`src/rtl/multiplication_job_queue_if.sv`:
```
// Streaming handshakes around the multiplication job queue: operand intake and result output.
// Latency: none, this is wiring only.
// Backpressure: op_ready_out throttles the producer; result_ready_in stalls the result port.
interface multiplication_job_queue_if #(
    parameter int WIDTH = 8
);
    // Operand intake channel.
    logic               op_valid_in;
    logic               op_ready_out;
    logic [WIDTH-1:0]   multiplicand_op_in;
    logic [WIDTH-1:0]   multiplier_op_in;

    // Result delivery channel.
    logic               result_valid_out;
    logic               result_ready_in;
    logic [2*WIDTH-1:0] result_out;

    // Environment side: produces operands, consumes results.
    modport master (
        output op_valid_in,
        output multiplicand_op_in,
        output multiplier_op_in,
        output result_ready_in,
        input  op_ready_out,
        input  result_valid_out,
        input  result_out
    );

    // Queue side: accepts operands, produces results.
    modport slave (
        input  op_valid_in,
        input  multiplicand_op_in,
        input  multiplier_op_in,
        input  result_ready_in,
        output op_ready_out,
        output result_valid_out,
        output result_out
    );
endinterface

```
`src/rtl/multiplication_job_queue.sv`:
```
// Feeds a sequential multiplier from an operand FIFO and returns its products on a valid/ready port.
// Latency: push edge a -> LAUNCH in cycle a+2 -> result valid in cycle a+3+MUL_LATENCY.
// Backpressure: op_ready_out drops when the FIFO is full; the FSM parks in HOLD until result_ready_in.
// Optional: define MULTIPLICATION_JOB_QUEUE_STATS_EN to add the saturating jobs_done_out counter.
module multiplication_job_queue #(
    parameter int WIDTH       = 8,
    parameter int DEPTH       = 4,
    parameter int MUL_LATENCY = WIDTH + 1
) (
    input  logic                         clock,
    input  logic                         reset_in,

    multiplication_job_queue_if.slave    bus,

    output logic [WIDTH-1:0]             multiplicand_out,
    output logic [WIDTH-1:0]             multiplier_out,
    output logic                         start_out,
    input  logic [2*WIDTH-1:0]           product_in,

    output logic [$clog2(DEPTH+1)-1:0]   count_out,
    output logic                         busy_out
`ifdef MULTIPLICATION_JOB_QUEUE_STATS_EN
    ,
    output logic [15:0]                  jobs_done_out
`endif
);

    localparam int PTR_W = (DEPTH > 1) ? $clog2(DEPTH) : 1;
    localparam int CNT_W = $clog2(DEPTH + 1);
    localparam int LAT_W = (MUL_LATENCY > 1) ? $clog2(MUL_LATENCY) : 1;

    localparam logic [CNT_W-1:0] FULL_LEVEL = CNT_W'(DEPTH);
    localparam logic [LAT_W-1:0] LAT_LOAD   = LAT_W'(MUL_LATENCY - 1);

    typedef enum logic [1:0] {
        IDLE   = 2'd0,
        LAUNCH = 2'd1,
        WAIT   = 2'd2,
        HOLD   = 2'd3
    } state_t;

    // ------------------------------------------------------------------
    // Operand FIFO
    // ------------------------------------------------------------------
    logic [2*WIDTH-1:0] mem_q [DEPTH];
    logic [PTR_W-1:0]   wr_ptr_q, wr_ptr_d;
    logic [PTR_W-1:0]   rd_ptr_q, rd_ptr_d;
    logic [CNT_W-1:0]   count_q,  count_d;

    // ------------------------------------------------------------------
    // Sequencing state
    // ------------------------------------------------------------------
    state_t             state_q,  state_d;
    logic [LAT_W-1:0]   wait_q,   wait_d;
    logic [WIDTH-1:0]   mcand_q,  mcand_d;
    logic [WIDTH-1:0]   mplier_q, mplier_d;
    logic [2*WIDTH-1:0] result_q, result_d;

    logic op_ready;
    logic push;
    logic pop;
    logic result_hs;

    // Ready depends only on the registered occupancy, so a full FIFO refuses
    // a push even when the FSM pops on the same edge.
    assign op_ready  = (count_q != FULL_LEVEL);
    assign push      = bus.op_valid_in && op_ready;
    assign pop       = (state_q == IDLE) && (count_q != '0);
    assign result_hs = (state_q == HOLD) && bus.result_ready_in;

    // FIFO pointer and occupancy next-state; pointers wrap naturally at DEPTH (power of 2).
    always_comb begin
        wr_ptr_d = wr_ptr_q;
        rd_ptr_d = rd_ptr_q;
        count_d  = count_q;
        if (push) begin
            wr_ptr_d = wr_ptr_q + 1'b1;
        end
        if (pop) begin
            rd_ptr_d = rd_ptr_q + 1'b1;
        end
        unique case ({push, pop})
            2'b10:   count_d = count_q + 1'b1;
            2'b01:   count_d = count_q - 1'b1;
            default: count_d = count_q;
        endcase
    end

    // FIFO storage write; contents need no reset since occupancy gates every read.
    always_ff @(posedge clock) begin
        if (push) begin
            mem_q[wr_ptr_q] <= {bus.multiplicand_op_in, bus.multiplier_op_in};
        end
    end

    // FIFO pointer and occupancy registers.
    always_ff @(posedge clock) begin
        if (reset_in) begin
            wr_ptr_q <= '0;
            rd_ptr_q <= '0;
            count_q  <= '0;
        end else begin
            wr_ptr_q <= wr_ptr_d;
            rd_ptr_q <= rd_ptr_d;
            count_q  <= count_d;
        end
    end

    // FSM next-state: pop in IDLE, pulse start in LAUNCH, count down in WAIT, present in HOLD.
    always_comb begin
        state_d  = state_q;
        wait_d   = wait_q;
        mcand_d  = mcand_q;
        mplier_d = mplier_q;
        result_d = result_q;
        unique case (state_q)
            IDLE: begin
                if (pop) begin
                    {mcand_d, mplier_d} = mem_q[rd_ptr_q];
                    state_d             = LAUNCH;
                end
            end
            LAUNCH: begin
                wait_d  = LAT_LOAD;
                state_d = WAIT;
            end
            WAIT: begin
                // The multiplier's product is valid in the cycle the counter reads zero.
                if (wait_q == '0) begin
                    result_d = product_in;
                    state_d  = HOLD;
                end else begin
                    wait_d = wait_q - 1'b1;
                end
            end
            HOLD: begin
                if (bus.result_ready_in) begin
                    state_d = IDLE;
                end
            end
            default: begin
                state_d = IDLE;
            end
        endcase
    end

    // FSM, operand and result registers; a reset drops any in-flight job.
    always_ff @(posedge clock) begin
        if (reset_in) begin
            state_q  <= IDLE;
            wait_q   <= '0;
            mcand_q  <= '0;
            mplier_q <= '0;
            result_q <= '0;
        end else begin
            state_q  <= state_d;
            wait_q   <= wait_d;
            mcand_q  <= mcand_d;
            mplier_q <= mplier_d;
            result_q <= result_d;
        end
    end

`ifdef MULTIPLICATION_JOB_QUEUE_STATS_EN
    logic [15:0] jobs_done_q, jobs_done_d;

    // Completed-job counter, saturating at all ones.
    always_comb begin
        jobs_done_d = jobs_done_q;
        if (result_hs && (jobs_done_q != 16'hFFFF)) begin
            jobs_done_d = jobs_done_q + 16'd1;
        end
    end

    // Completed-job counter register.
    always_ff @(posedge clock) begin
        if (reset_in) begin
            jobs_done_q <= '0;
        end else begin
            jobs_done_q <= jobs_done_d;
        end
    end

    assign jobs_done_out = jobs_done_q;
`else
    // Handshake term is only consumed by the statistics counter.
    logic unused_result_hs;
    assign unused_result_hs = result_hs;
`endif

    // All outputs decode registered state only; no input reaches an output combinationally.
    assign bus.op_ready_out     = op_ready;
    assign bus.result_valid_out = (state_q == HOLD);
    assign bus.result_out       = result_q;
    assign multiplicand_out     = mcand_q;
    assign multiplier_out       = mplier_q;
    assign start_out            = (state_q == LAUNCH);
    assign count_out            = count_q;
    assign busy_out             = (state_q != IDLE);

endmodule
```
`src/flat_wrapper.sv`:
```
// flat-port wrapper written by rule: the top's interface ports become plain ports
module multiplication_job_queue_flat 
#(
    parameter int WIDTH       = 8,
    parameter int DEPTH       = 4,
    parameter int MUL_LATENCY = WIDTH + 1
)
  (clock, reset_in, multiplicand_out, multiplier_out, start_out, product_in, count_out, busy_out, bus_op_valid_in, bus_multiplicand_op_in, bus_multiplier_op_in, bus_result_ready_in, bus_op_ready_out, bus_result_valid_out, bus_result_out);
  multiplication_job_queue_if #(.WIDTH(WIDTH)) bus_i ();
  input  logic clock;
  input  logic reset_in;
  output logic [WIDTH-1:0] multiplicand_out;
  output logic [WIDTH-1:0] multiplier_out;
  output logic start_out;
  input  logic [2*WIDTH-1:0] product_in;
  output logic [$clog2(DEPTH+1)-1:0] count_out;
  output logic busy_out;
  input wire logic [$bits(bus_i.op_valid_in)-1:0] bus_op_valid_in;
  input wire logic [$bits(bus_i.multiplicand_op_in)-1:0] bus_multiplicand_op_in;
  input wire logic [$bits(bus_i.multiplier_op_in)-1:0] bus_multiplier_op_in;
  input wire logic [$bits(bus_i.result_ready_in)-1:0] bus_result_ready_in;
  output wire logic [$bits(bus_i.op_ready_out)-1:0] bus_op_ready_out;
  output wire logic [$bits(bus_i.result_valid_out)-1:0] bus_result_valid_out;
  output wire logic [$bits(bus_i.result_out)-1:0] bus_result_out;
  assign bus_i.op_valid_in = bus_op_valid_in;
  assign bus_i.multiplicand_op_in = bus_multiplicand_op_in;
  assign bus_i.multiplier_op_in = bus_multiplier_op_in;
  assign bus_i.result_ready_in = bus_result_ready_in;
  assign bus_op_ready_out = bus_i.op_ready_out;
  assign bus_result_valid_out = bus_i.result_valid_out;
  assign bus_result_out = bus_i.result_out;
  multiplication_job_queue #(.WIDTH(WIDTH), .DEPTH(DEPTH), .MUL_LATENCY(MUL_LATENCY)) u_core (.clock(clock), .reset_in(reset_in), .bus(bus_i), .multiplicand_out(multiplicand_out), .multiplier_out(multiplier_out), .start_out(start_out), .product_in(product_in), .count_out(count_out), .busy_out(busy_out));
endmodule
```
`config.mk`:
```
export PLATFORM = asap7
export DESIGN_NAME = multiplication_job_queue_flat
export DESIGN_NICKNAME = d
export VERILOG_FILES = /design/src/rtl/multiplication_job_queue_if.sv /design/src/rtl/multiplication_job_queue.sv /design/src/flat_wrapper.sv
export SDC_FILE = /design/constraint.sdc
export NUM_CORES = 1
export LEC_CHECK = 0
export BUFFER_PORTS_ARGS = -buffer_cell BUFx4_ASAP7_75t_R
export CAP_MARGIN = 10
export CELL_PAD_IN_SITES_DETAIL_PLACEMENT = 0
export CELL_PAD_IN_SITES_GLOBAL_PLACEMENT = 2
export CORE_MARGIN = 1
export CORE_UTILIZATION = 40
export CORNER = TC
export DETAILED_ROUTE_END_ITERATION = 12
export PLACE_DENSITY_LB_ADDON = 0.08
export SYNTH_ARGS = -nofsm -noshare
export SYNTH_HDL_FRONTEND = slang
export SYNTH_SLANG_ARGS = --single-unit
export TNS_END_PERCENT = 1
```
`constraint.sdc`:
```
# times in ps, capacitances in fF
create_clock -name clock -period 395 [get_ports clock]
set_input_delay 19.75 -clock clock [delete_from_list [all_inputs] [get_ports clock]]
set_output_delay 19.75 -clock clock [all_outputs]
set_load 0.5 [all_outputs]
```
; Yosys cells after proc, flatten, opt, wreduce, memory -nomap -nowiden
; Memory sizes are Yosys's and may differ from the RTL's. A register that Yosys moved wholly into a read port is not among the register bits.
; Cells that the tools add are included.
[word_totals]
n_memories = 1
latchBits = 0
rom_bits = 0
reg_bits = 29
out_inout_bits = 39
ramBits = 64
[mem_list]
columns = memory, words, word_bits, rd, rd_clocked_by_memory_dff, write_ports, line
row1 = u_core.mem_q, 4, 16, 1, 1, 1, multiplication_job_queue.sv:45  ; logic [2*WIDTH-1:0] mem_q [DEPTH];
[op_classes]
n_mux = 9
n_reduce_logical = 12
n_div = 0
n_shift = 0
eq_ne = 10
mul = 0
order_cmp = 0
bitwise_logic = 0
add_sub_neg = 5
[op_table]
columns = cell, n
row1 = case mux 2 bit (4 select lines), 1
row2 = case mux 4 bit (2 select lines), 1
row3 = == test 2 bit (second input constant), 3
row4 = two-way mux 2 bit, 3
row5 = case mux 3 bit (2 select lines), 1
row6 = AND reduction 2 bit, 3
row7 = nonzero test 2 bit, 3
row8 = adder 2 x 1 -> 2 bit (second input constant), 2
row9 = == test 2 x 1 -> 1 bit (second input constant), 2
row10 = logical NOT 4 bit, 1
row11 = two-way mux 4 bit, 1
row12 = inequality test 2 x 1 -> 1 bit (second input constant), 2
row13 = inequality test 2 bit (second input constant), 2
row14 = subtractor 4 x 1 -> 4 bit (second input constant), 1
row15 = adder 3 x 1 -> 3 bit (second input constant), 1
row16 = inequality test 3 bit (second input constant), 1
row17 = AND reduction 3 bit, 1
row18 = nonzero test 3 bit, 1
row19 = subtractor 3 x 1 -> 3 bit (second input constant), 1
row20 = logical AND 1 bit, 2
row21 = logical NOT 2 bit, 1
row22 = two-way mux 1 bit, 2

; Logic depth before layout (Yosys ltp)
; Gate-level depths: netlist of the first run.
[logic_depth]
ltp_word = 4
ltp_mapped = 8
mapped_depth_nobuf = 5

; Worst setup path after synthesis of the first run
; No wires, ideal clock.
[synth_timing]
path_type = register -> register
startpoint = register u_core.count_q[0], in the netlist u_core.count_out[0]
endpoint = memory u_core.mem_q[1][10] (netlist name)
slack_ps = 141.5
t_arrival_ps = 233.6
stages_incl_launch_ff = 7
synth_period_minus_slack_ps = 253.5
setup_ps = 20.0
required_time_ps = 375.0
path_cell_list = DFFHQNx1 NAND2x1 OA211x2 BUFx3 NAND2x1 BUFx3 AO21x1
[synth_via]
elab_chain_len = 4
[synth_rtl]
columns = element, line
row1 = from (decl), multiplication_job_queue.sv:48  ; logic [CNT_W-1:0] count_q, count_d;
row2 = from (signal assigned), multiplication_job_queue.sv:105  ; count_q <= count_d;
row3 = inequality test 3 bit, multiplication_job_queue.sv:66  ; assign op_ready = (count_q != FULL_LEVEL);
row4 = logical AND 1 bit, multiplication_job_queue.sv:67  ; assign push = bus.op_valid_in && op_ready;
row5 = two-way mux 1 bit, multiplication_job_queue.sv:91  ; if (push) begin
row6 = two-way mux 1 bit (not written as such), multiplication_job_queue.sv:92  ; mem_q[wr_ptr_q] <= {bus.multiplicand_op_in, bus.multiplier_op_in};
row7 = to (decl), multiplication_job_queue.sv:45
; No other way between the ends.

; Worst setup path after layout of the first run
[layout_timing]
startpoint = register u_core.count_q[0], in the netlist u_core.count_out[0]
endpoint = memory u_core.mem_q[1][14] (netlist name)
; Same word-level chain as after synthesis.

==> flow_summary.toml, run 1 <==
[sta]
timing.fmax_mhz = 3239
finalHoldViolCount = 0
relSlewSlack_pct = 30.39
fin_crit_sh_pct = 78.15
rsz0062_at_grt = "false"
maxSlewViolCount = 0
worstMarginPinSlew_ps = 222.8
fin_setup_tns_ps = 0
fin_skew_ps = 5.515
setup_viol = 0
final.min_clock_period_ps = 308.7

[floorplanning]
die_area_um2 = 234.2
core_area_um2 = 171.5
die_h_um = 15.31
io_pins = 75
initial_core_util_pct = 41.30
rows = 48
chipWidth_um = 15.31

[drt]
num_vias = 5046
via_per_inst = 6.545
wl_m3_um = 718
drt_iter0_markers = 124
m4RoutedLength_um = 86
drt_wl_total_um = 1470
routedWlPerCell_um = 1.907
drc = 0
dr.pass1.iters = 3
wl_m2_um = 622
ant_nets = 0

[logic_synthesis]
synth_area_um2 = 70.82
synthAdderAreaFrac_pct = 0
synth_compound_area_share_pct = 22.42
synthTopCellsByArea = "DFFHQNx1 45%, OA211x2 11%, AO21x1 8.0%"
syn_nets = 616
post-synth-top-area-cell = "DFFHQNx1"
synthArstFlopShare_pct = 0
ys_types = 24
synth_seq_area_share_pct = 44.88
ys_warn_count = 1
yosysTopAreaCellShare_pct = 44.88
ys.flop_type = "DFFHQNx1"
synthCells = 580
ys_top_cells_by_count = "109 x DFFHQNx1, 109 x INVx1, 69 x OA211x2, 65 x AO21x1, 54 x NAND2x1"
syn_area_per_cell_um2 = 0.1221
synth_xor_area_share_pct = 0.2265
synth_comb_area_leader = "compound AO/OA/AOI/OAI gates"
synth_simple_gate_area_share_pct = 20.77
synth_seq_cells = 109

[run]
drv_cap = 0

[run_status]
outcome = "finished, final reports clean"

[grt]
grt_max_degree = 39
grt-ovfl-total = 0
track_usage_pct = 7.908
grt_pass1_vias = 4727
grt_pass1_wl_um = 2320

[critical_path]
critical_path_class = "register to register"
cp.required_ps = 449
end_kind = "register"
worstSetupStartpointType = "register"
cp_max_fo = 18
cp.arrival_ps = 363

[cts]
cts_setup_buffers = 0
cts_tree = "built"
cts.sinks = 109
insertion_delay_ps = 68
numCtsBuffers = 9
clk_pin_slew_ps = 30
htreeDepth = 3
clk_path_buf_depth = 2
clockRootBuffer = "BUFx4"

[placement]
io_buffer_count = 74
place_congestion = 0.5345
hpwl_um = 952.9

[final_layout]
fillCellCount = 937
final_core_util_pct = 48.22
drive_gt1_share_pct = 33.04
num_antenna_cells = 0
fin_nets = 707
area_growth_pct = 16.76

[hold_path]
hold_class = "primary input to register"

[power_and_ir_drop]
peakVddDrop_v = 0.002758
p_leak_nw = 73.31
power.density_nw_per_um2 = 11790
-- cells in the final DEF, fill, tap and decap left out --
cell / instances
AND2x2: 4
AND2x4: 1
AND3x1: 41
AND4x1: 1
AO21x1: 65
AOI211x1: 1
AOI21x1: 7
AOI221x1: 1
BUFx2: 41
BUFx3: 7
BUFx4: 83
BUFx4f: 1
DFFHQNx1: 108
DFFHQNx2: 1
INVx1: 109
INVx3: 4
INVx4: 1
NAND2x1: 54
NOR2x1: 38
OA211x2: 69
OA21x2: 7
OAI21x1: 2
OR2x2: 3
OR3x1: 23
OR4x1: 2
XNOR2x2: 1
-- final timing paths --
check,startpoint,to,slack (ps),cells after the start
worst max register to register,u_core.count_out[0]$_SDFFE_PP0P_,u_core.mem_q[1][14]$_DFFE_PP_,86,4
worst min register to register,u_core.mem_q[1][2]$_DFFE_PP_,u_core.mem_q[1][2]$_DFFE_PP_,64,2
worst min-delay path,product_in[10],u_core.bus.result_out[10]$_SDFFE_PP0P_,5,4
worst max-delay path,u_core.count_out[0]$_SDFFE_PP0P_,u_core.mem_q[1][14]$_DFFE_PP_,86,4
-- routing by layer --
metal / global-route usage [%] / vias to the layer above / share of wire (%)
M1: - / 2067 / -
M2: 17.90 / 2709 / 42
M3: 16.00 / 213 / 49
M4: 2.531 / 57 / 5.9
M5: 2.046 / 0 / 2.9
M6: 0 / 0 / 0
M7: 0 / - / 0
-- kinds of logic after synthesis --
kind of cell	after synthesis
xor gates and xnor gates	1
DFF	109
AOI/OAI and AO/OA	152
and+or+nand+nor	167
buffers and inverters	151
-- state kept, by name, summed over array words and instances, names as in the netlist --
| name | cells |
|---|---|
| u_core.mem_q | 64 |
| u_core.bus.result_out | 16 |
| u_core.multiplicand_out | 8 |
| u_core.multiplier_out | 8 |
| u_core.wait_q | 4 |
| u_core.count_out | 3 |
| u_core.rd_ptr_q | 2 |
| u_core.state_q | 2 |
| u_core.wr_ptr_q | 2 |
-- cell type report --
| cell class | instances | area [um^2] | share of cell area, % |
|---|---|---|---|
| flip-flops and latches | 109 | 31.80 | 38.46 |
| multi-input cells | 320 | 30.75 | 37.19 |
| repair buffers | 121 | 11.08 | 13.40 |
| inverters | 110 | 4.855 | 5.872 |
| well taps | 96 | 2.799 | 3.386 |
| clock buffers | 11 | 1.108 | 1.340 |
| clock inverters | 4 | 0.2916 | 0.3527 |
-- power by group --
part           internal, W  switching, W
Sequential        0.000459     0.0000469
Combinational     0.000171      0.000140
Clock            0.0000527      0.000106
-- metrics by stage --
stage | worst slack, ps | power (W) | instance area, um^2 | hold WS (ps) | cells
after floorplan | 141.5 | 0.0007629 | 70.82 | 22.97 | 580
after global placement | 90.82 | 0.0008248 | 78.37 | 46.19 | 716
after detailed placement | 88.11 | 0.0008259 | 78.37 | 46.59 | 716
after CTS | 87.38 | 0.0009823 | 82.61 | 2.632 | 770
after global routing | 71.45 | 0.001012 | 82.68 | 0.1017 | 771
final | 86.31 | 0.0009748 | 82.68 | 5.147 | 771
-- worst max-delay path, cell delays in order (launching register included) --
cell,delay (ps)
DFFHQNx1,74
NAND2x1,28
OA211x2,66
NAND2x1,86
AO21x1,37
-- timing repair --
action | in CTS | in global routing
hold endpoints to repair | 71 | 1
hold buffers | 39 | 1
resized for setup | 0 | 0
(Power assumes the default switching activity.)
==> run 2: changes to the inputs <==
- CORE_UTILIZATION: 40 -> 37
- clock period: 395 -> 315 ps (I/O delays scaled with it)
==> flow_summary.toml, run 2 (same netlist as run 1, synthesis figures left out) <==
[drt]
via_per_inst = 6.359
dr.pass1.iters = 4
drt_iter0_markers = 122
num_vias = 5176
routedWlPerCell_um = 1.910
drt_wl_total_um = 1555
ant_nets = 0
drc = 0

[power_and_ir_drop]
finalPower_w = 0.001303
power.density_nw_per_um2 = 15020
peakVddDrop_v = 0.003625
power_frac_comb_pct = 31.0
pwr-share-clk_pct = 20.4
seqPwrFrac_pct = 48.6
p_leak_nw = 78.53
p_int_w = 0.0009183
p_sw_w = 0.0003842
switching_share_pct = 29.50

[hold_path]
min_from = "reset_in"
hold_class = "primary input to register"
hold-path-cell-count = 4
min_to = "u_core.state_q[0]$_SDFFE_PP0P_"

[final_layout]
final_core_util_pct = 46.64
num_antenna_cells = 0
fin_nets = 745
area_growth_pct = 22.44
layout_commonest_cell = "INVx1"
final_cell_mix = "109 x INVx1, 108 x DFFHQNx1, 83 x BUFx4"
fin_cells = 814
regMostFlops = "u_core.mem_q"
largest_register_ffs = 64
drive_gt1_share_pct = 36.69

[cts]
clockRootBuffer = "BUFx4"
post_cts_resized = 0
cts_tree = "built"
clk_path_buf_depth = 2
numCtsBuffers = 9
clk_pin_slew_ps = 33
htreeDepth = 3
cts_setup_buffers = 0
cts.sinks = 109
insertion_delay_ps = 70

[run_status]
outcome = "finished, final reports clean"

[floorplanning]
die_h_um = 15.83
chipWidth_um = 15.83
die_area_um2 = 250.7
io_pins = 75
rows = 50
core_area_um2 = 185.9
initial_core_util_pct = 38.09

[critical_path]
slowest_delay_ps = 83
startpoint = "u_core.state_q[1]$_SDFFE_PP0P_"
reg2reg_slack_ps = 45
worstPathCellList = "INVx1 -> AND3x1 -> BUFx3 -> OA211x2"
end_kind = "register"
r2r-end = "u_core.bus.result_out[8]$_SDFFE_PP0P_"
cp.arrival_ps = 327
reg2regPathDepth = 4
worstSetupStartpointType = "register"
critical_path_class = "register to register"
cp.required_ps = 372
timing.rr.start = "u_core.state_q[1]$_SDFFE_PP0P_"
cp_max_fo = 33
slowest_stage = "DFFHQNx1"

[run]
drv_cap = 0

[grt]
grt_pass1_wl_um = 2436
grt-ovfl-total = 0
track_usage_pct = 7.813
grt_max_degree = 49
grt_pass1_vias = 4883

[placement]
place_congestion = 0.5231
io_buffer_count = 74
dp.cells = 729
hpwl_um = 990

[sta]
relSlewSlack_pct = 59.76
rsz0062_at_grt = "false"
fin_crit_sh_pct = 85.60
fin_skew_ps = 5.296
finalHoldViolCount = 0
worstMarginPinSlew_ps = 128.8
fin_setup_tns_ps = 0
final.min_clock_period_ps = 269.6
timing.fmax_mhz = 3709
setup_viol = 0
maxSlewViolCount = 0
==> run 2: final cells by class <==
class                      instances  area, um^2
clock buffer                      12       1.764
clock inverter                     4      0.4082
fill                             986       99.19
inverter                         110       4.855
multi-input combinational        320       30.75
sequential                       109       31.80
tap                              100       2.916
timing repair buffer             159       14.22
==> run 2: power groups by stage <==
stage	Sequential [W]	Clock [W]	Combinational, W
floorplan	0.000645	0	0.000311
global placement	0.000652	0	0.000390
detailed placement	0.000652	0	0.000391
CTS	0.000634	0.000270	0.000407
global route	0.000639	0.000281	0.000430
finish	0.000633	0.000265	0.000404
==> run 2: worst max-delay path by stage <==
stage	endpoint	slack, ps	cells after the start
floorplan	u_core.mem_q[1][10]$_DFFE_PP_	61	6
global placement	u_core.multiplicand_out[6]$_SDFFE_PP0P_	51	5
detailed placement	u_core.bus.result_out[15]$_SDFFE_PP0P_	50	4
CTS	u_core.multiplicand_out[6]$_SDFFE_PP0P_	45	5
global route	u_core.bus.result_out[15]$_SDFFE_PP0P_	34	4
finish	u_core.bus.result_out[8]$_SDFFE_PP0P_	45	4
==> run 2: stage by stage <==
step,worst slack [ps],hold WS (ps),area [um^2]
2_1_floorplan,61.49,18.97,70.82
3_5_place_dp,50.17,42.65,79.50
5_1_grt,33.86,3.269,86.71
3_3_place_gp,51.48,43.37,79.50
6_report,45.35,5.704,86.71
4_1_cts,45.07,0.5818,86.12
==> run 2: metal layers <==
| metal | global-route usage, % | routed length (um) |
|---|---|---|
| M7 | 0 | 0 |
| M4 | 2.337 | 87 |
| M5 | 1.983 | 47 |
| M2 | 17.30 | 638 |
| M3 | 16.25 | 782 |
| M6 | 0 | 0 |
==> run 2: what timing repair did <==
item / 4_1_cts / 5_1_grt
hold buffers: 61 / 8
endpoints found under the hold margin: 87 / 14
endpoints found under the setup margin: 0 / 0
==> run 2: critical path, delay by kind of cell (launching register included) <==
kind                   cells  cell delay, ps
AO/OA/AOI/OAI              1              44
buffers and inverters      2              88
flip-flops                 1              83
AND/OR/NAND/NOR            1              32
==> run 3: changes to the inputs <==
- MAX_ROUTING_LAYER: not set -> M5
==> flow_summary.toml, run 3 (same netlist as run 1, synthesis figures left out) <==
[run_status]
outcome = "finished, final reports clean"

[grt]
grt.busiest_layer = "M2"
grt.m2_usage_pct = 17.48
grtUsagem3_pct = 15.51
grt_pass1_wl_um = 2403
grtUsagem4_pct = 1.542
track_usage_pct = 10.00
grt_pass1_vias = 4868
grt_max_degree = 34
grt-ovfl-total = 0

[drt]
wl_m2_um = 645
via_per_inst = 6.393
routedWlPerCell_um = 1.932
ant_nets = 0
dr.pass1.iters = 3
drt_wl_total_um = 1544
wl_m3_um = 748
m4RoutedLength_um = 87
drc = 0
num_vias = 5108
drt_iter0_markers = 129

[floorplanning]
die_h_um = 15.83
chipWidth_um = 15.83
initial_core_util_pct = 38.09
die_area_um2 = 250.7
core_area_um2 = 185.9
io_pins = 75
rows = 50

[sta]
worstMarginPinSlew_ps = 133.0
final.min_clock_period_ps = 269.7
fin_setup_tns_ps = 0
setup_viol = 0
finalHoldViolCount = 0
fin_crit_sh_pct = 85.62
fin_skew_ps = 5.177
maxSlewViolCount = 0
timing.fmax_mhz = 3708
rsz0062_at_grt = "false"
relSlewSlack_pct = 58.43

[cts]
post_cts_resized = 0
cts.sinks = 109
clk_path_buf_depth = 2
clk_pin_slew_ps = 31
htreeDepth = 3
numCtsBuffers = 9
insertion_delay_ps = 67
clockRootBuffer = "BUFx4"
cts_tree = "built"

[placement]
io_buffer_count = 74
dp.cells = 730
place_congestion = 0.5501
hpwl_um = 1004

[power_and_ir_drop]
power.density_nw_per_um2 = 14800
p_leak_nw = 77.09
finalPower_w = 0.001262
peakVddDrop_v = 0.003115

[critical_path]
timing.rr.start = "u_core.state_q[1]$_SDFFE_PP0P_"
end_kind = "register"
r2r-end = "u_core.bus.result_out[8]$_SDFFE_PP0P_"
reg2reg_slack_ps = 45
cp.arrival_ps = 323
reg2regPathDepth = 4
cp_max_fo = 33
cp.required_ps = 369
startpoint = "u_core.state_q[1]$_SDFFE_PP0P_"
cp-endpoint = "u_core.bus.result_out[8]$_SDFFE_PP0P_"
critical_path_class = "register to register"
worstSetupStartpointType = "register"

[final_layout]
num_antenna_cells = 0
fin_cells = 799
largest_register_ffs = 64
area_growth_pct = 20.47
layout_commonest_cell = "INVx1"
final_cell_mix = "109 x INVx1, 108 x DFFHQNx1, 83 x BUFx4"
drive_gt1_share_pct = 35.34
fin_nets = 731
regMostFlops = "u_core.mem_q"

[run]
drv_cap = 0

[hold_path]
hold_class = "primary input to register"
min_from = "product_in[5]"
[run 3: worst min path at each step]
| stage | slack [ps] | depth (start not counted) | endpoint |
|---|---|---|---|
| after detailed placement | 43 | 2 | u_core.state_q[1]$_SDFFE_PP0P_ |
| after global placement | 43 | 2 | u_core.state_q[1]$_SDFFE_PP0P_ |
| after floorplan | 19 | 1 | u_core.state_q[1]$_SDFFE_PP0P_ |
| after CTS | 0.06 | 4 | u_core.bus.result_out[8]$_SDFFE_PP0P_ |
| after global routing | 0.1 | 4 | u_core.bus.result_out[5]$_SDFFE_PP0P_ |
| final | 3 | 4 | u_core.bus.result_out[5]$_SDFFE_PP0P_ |
[run 3: metal layers]
layer	part of all wire (%)	vias to the layer above
M2	42	2711
M7	0	-
M6	0	0
M4	5.6	63
M5	4.0	0
M1	-	2115
M3	48	219
[run 3: repair_timing]
| item | 4_1_cts | 5_1_grt |
|---|---|---|
| endpoints found under the hold margin | 78 | 8 |
| hold buffers | 46 | 8 |
| setup buffers | 0 | 0 |
[run 3: area by class of cell]
class	instances	area, um^2
Inverter	110	4.855
Sequential cell	109	31.80
Tap cell	100	2.916
Clock buffer	15	1.662
Timing Repair Buffer	145	13.33
Fill cell	1003	100.6
Multi-Input combinational cell	320	30.75
[run 3: worst max-delay path, stage by stage (launching register included)]
cell and delay (ps):
DFFHQNx1 81, INVx1 36, AND3x1 31, BUFx3 47
OA211x2 44
[run 3: per-stage QoR]
step	setup slack, ps	utilization (%)	cell area (um^2)	hold slack [ps]
4_1_cts	47.12	45.58	84.72	0.05897
3_5_place_dp	50.62	42.88	79.71	42.73
2_1_floorplan	61.49	-	70.82	18.97
5_1_grt	34.47	45.89	85.31	0.09900
3_3_place_gp	51.73	42.88	79.71	43.24
6_report	45.29	45.89	85.31	3.225
[run 3: power breakdown]
| group | switching (W) | internal [W] |
|---|---|---|
| Combinational | 0.000178 | 0.000223 |
| Sequential | 0.0000596 | 0.000577 |
| Clock | 0.000130 | 0.0000935 |
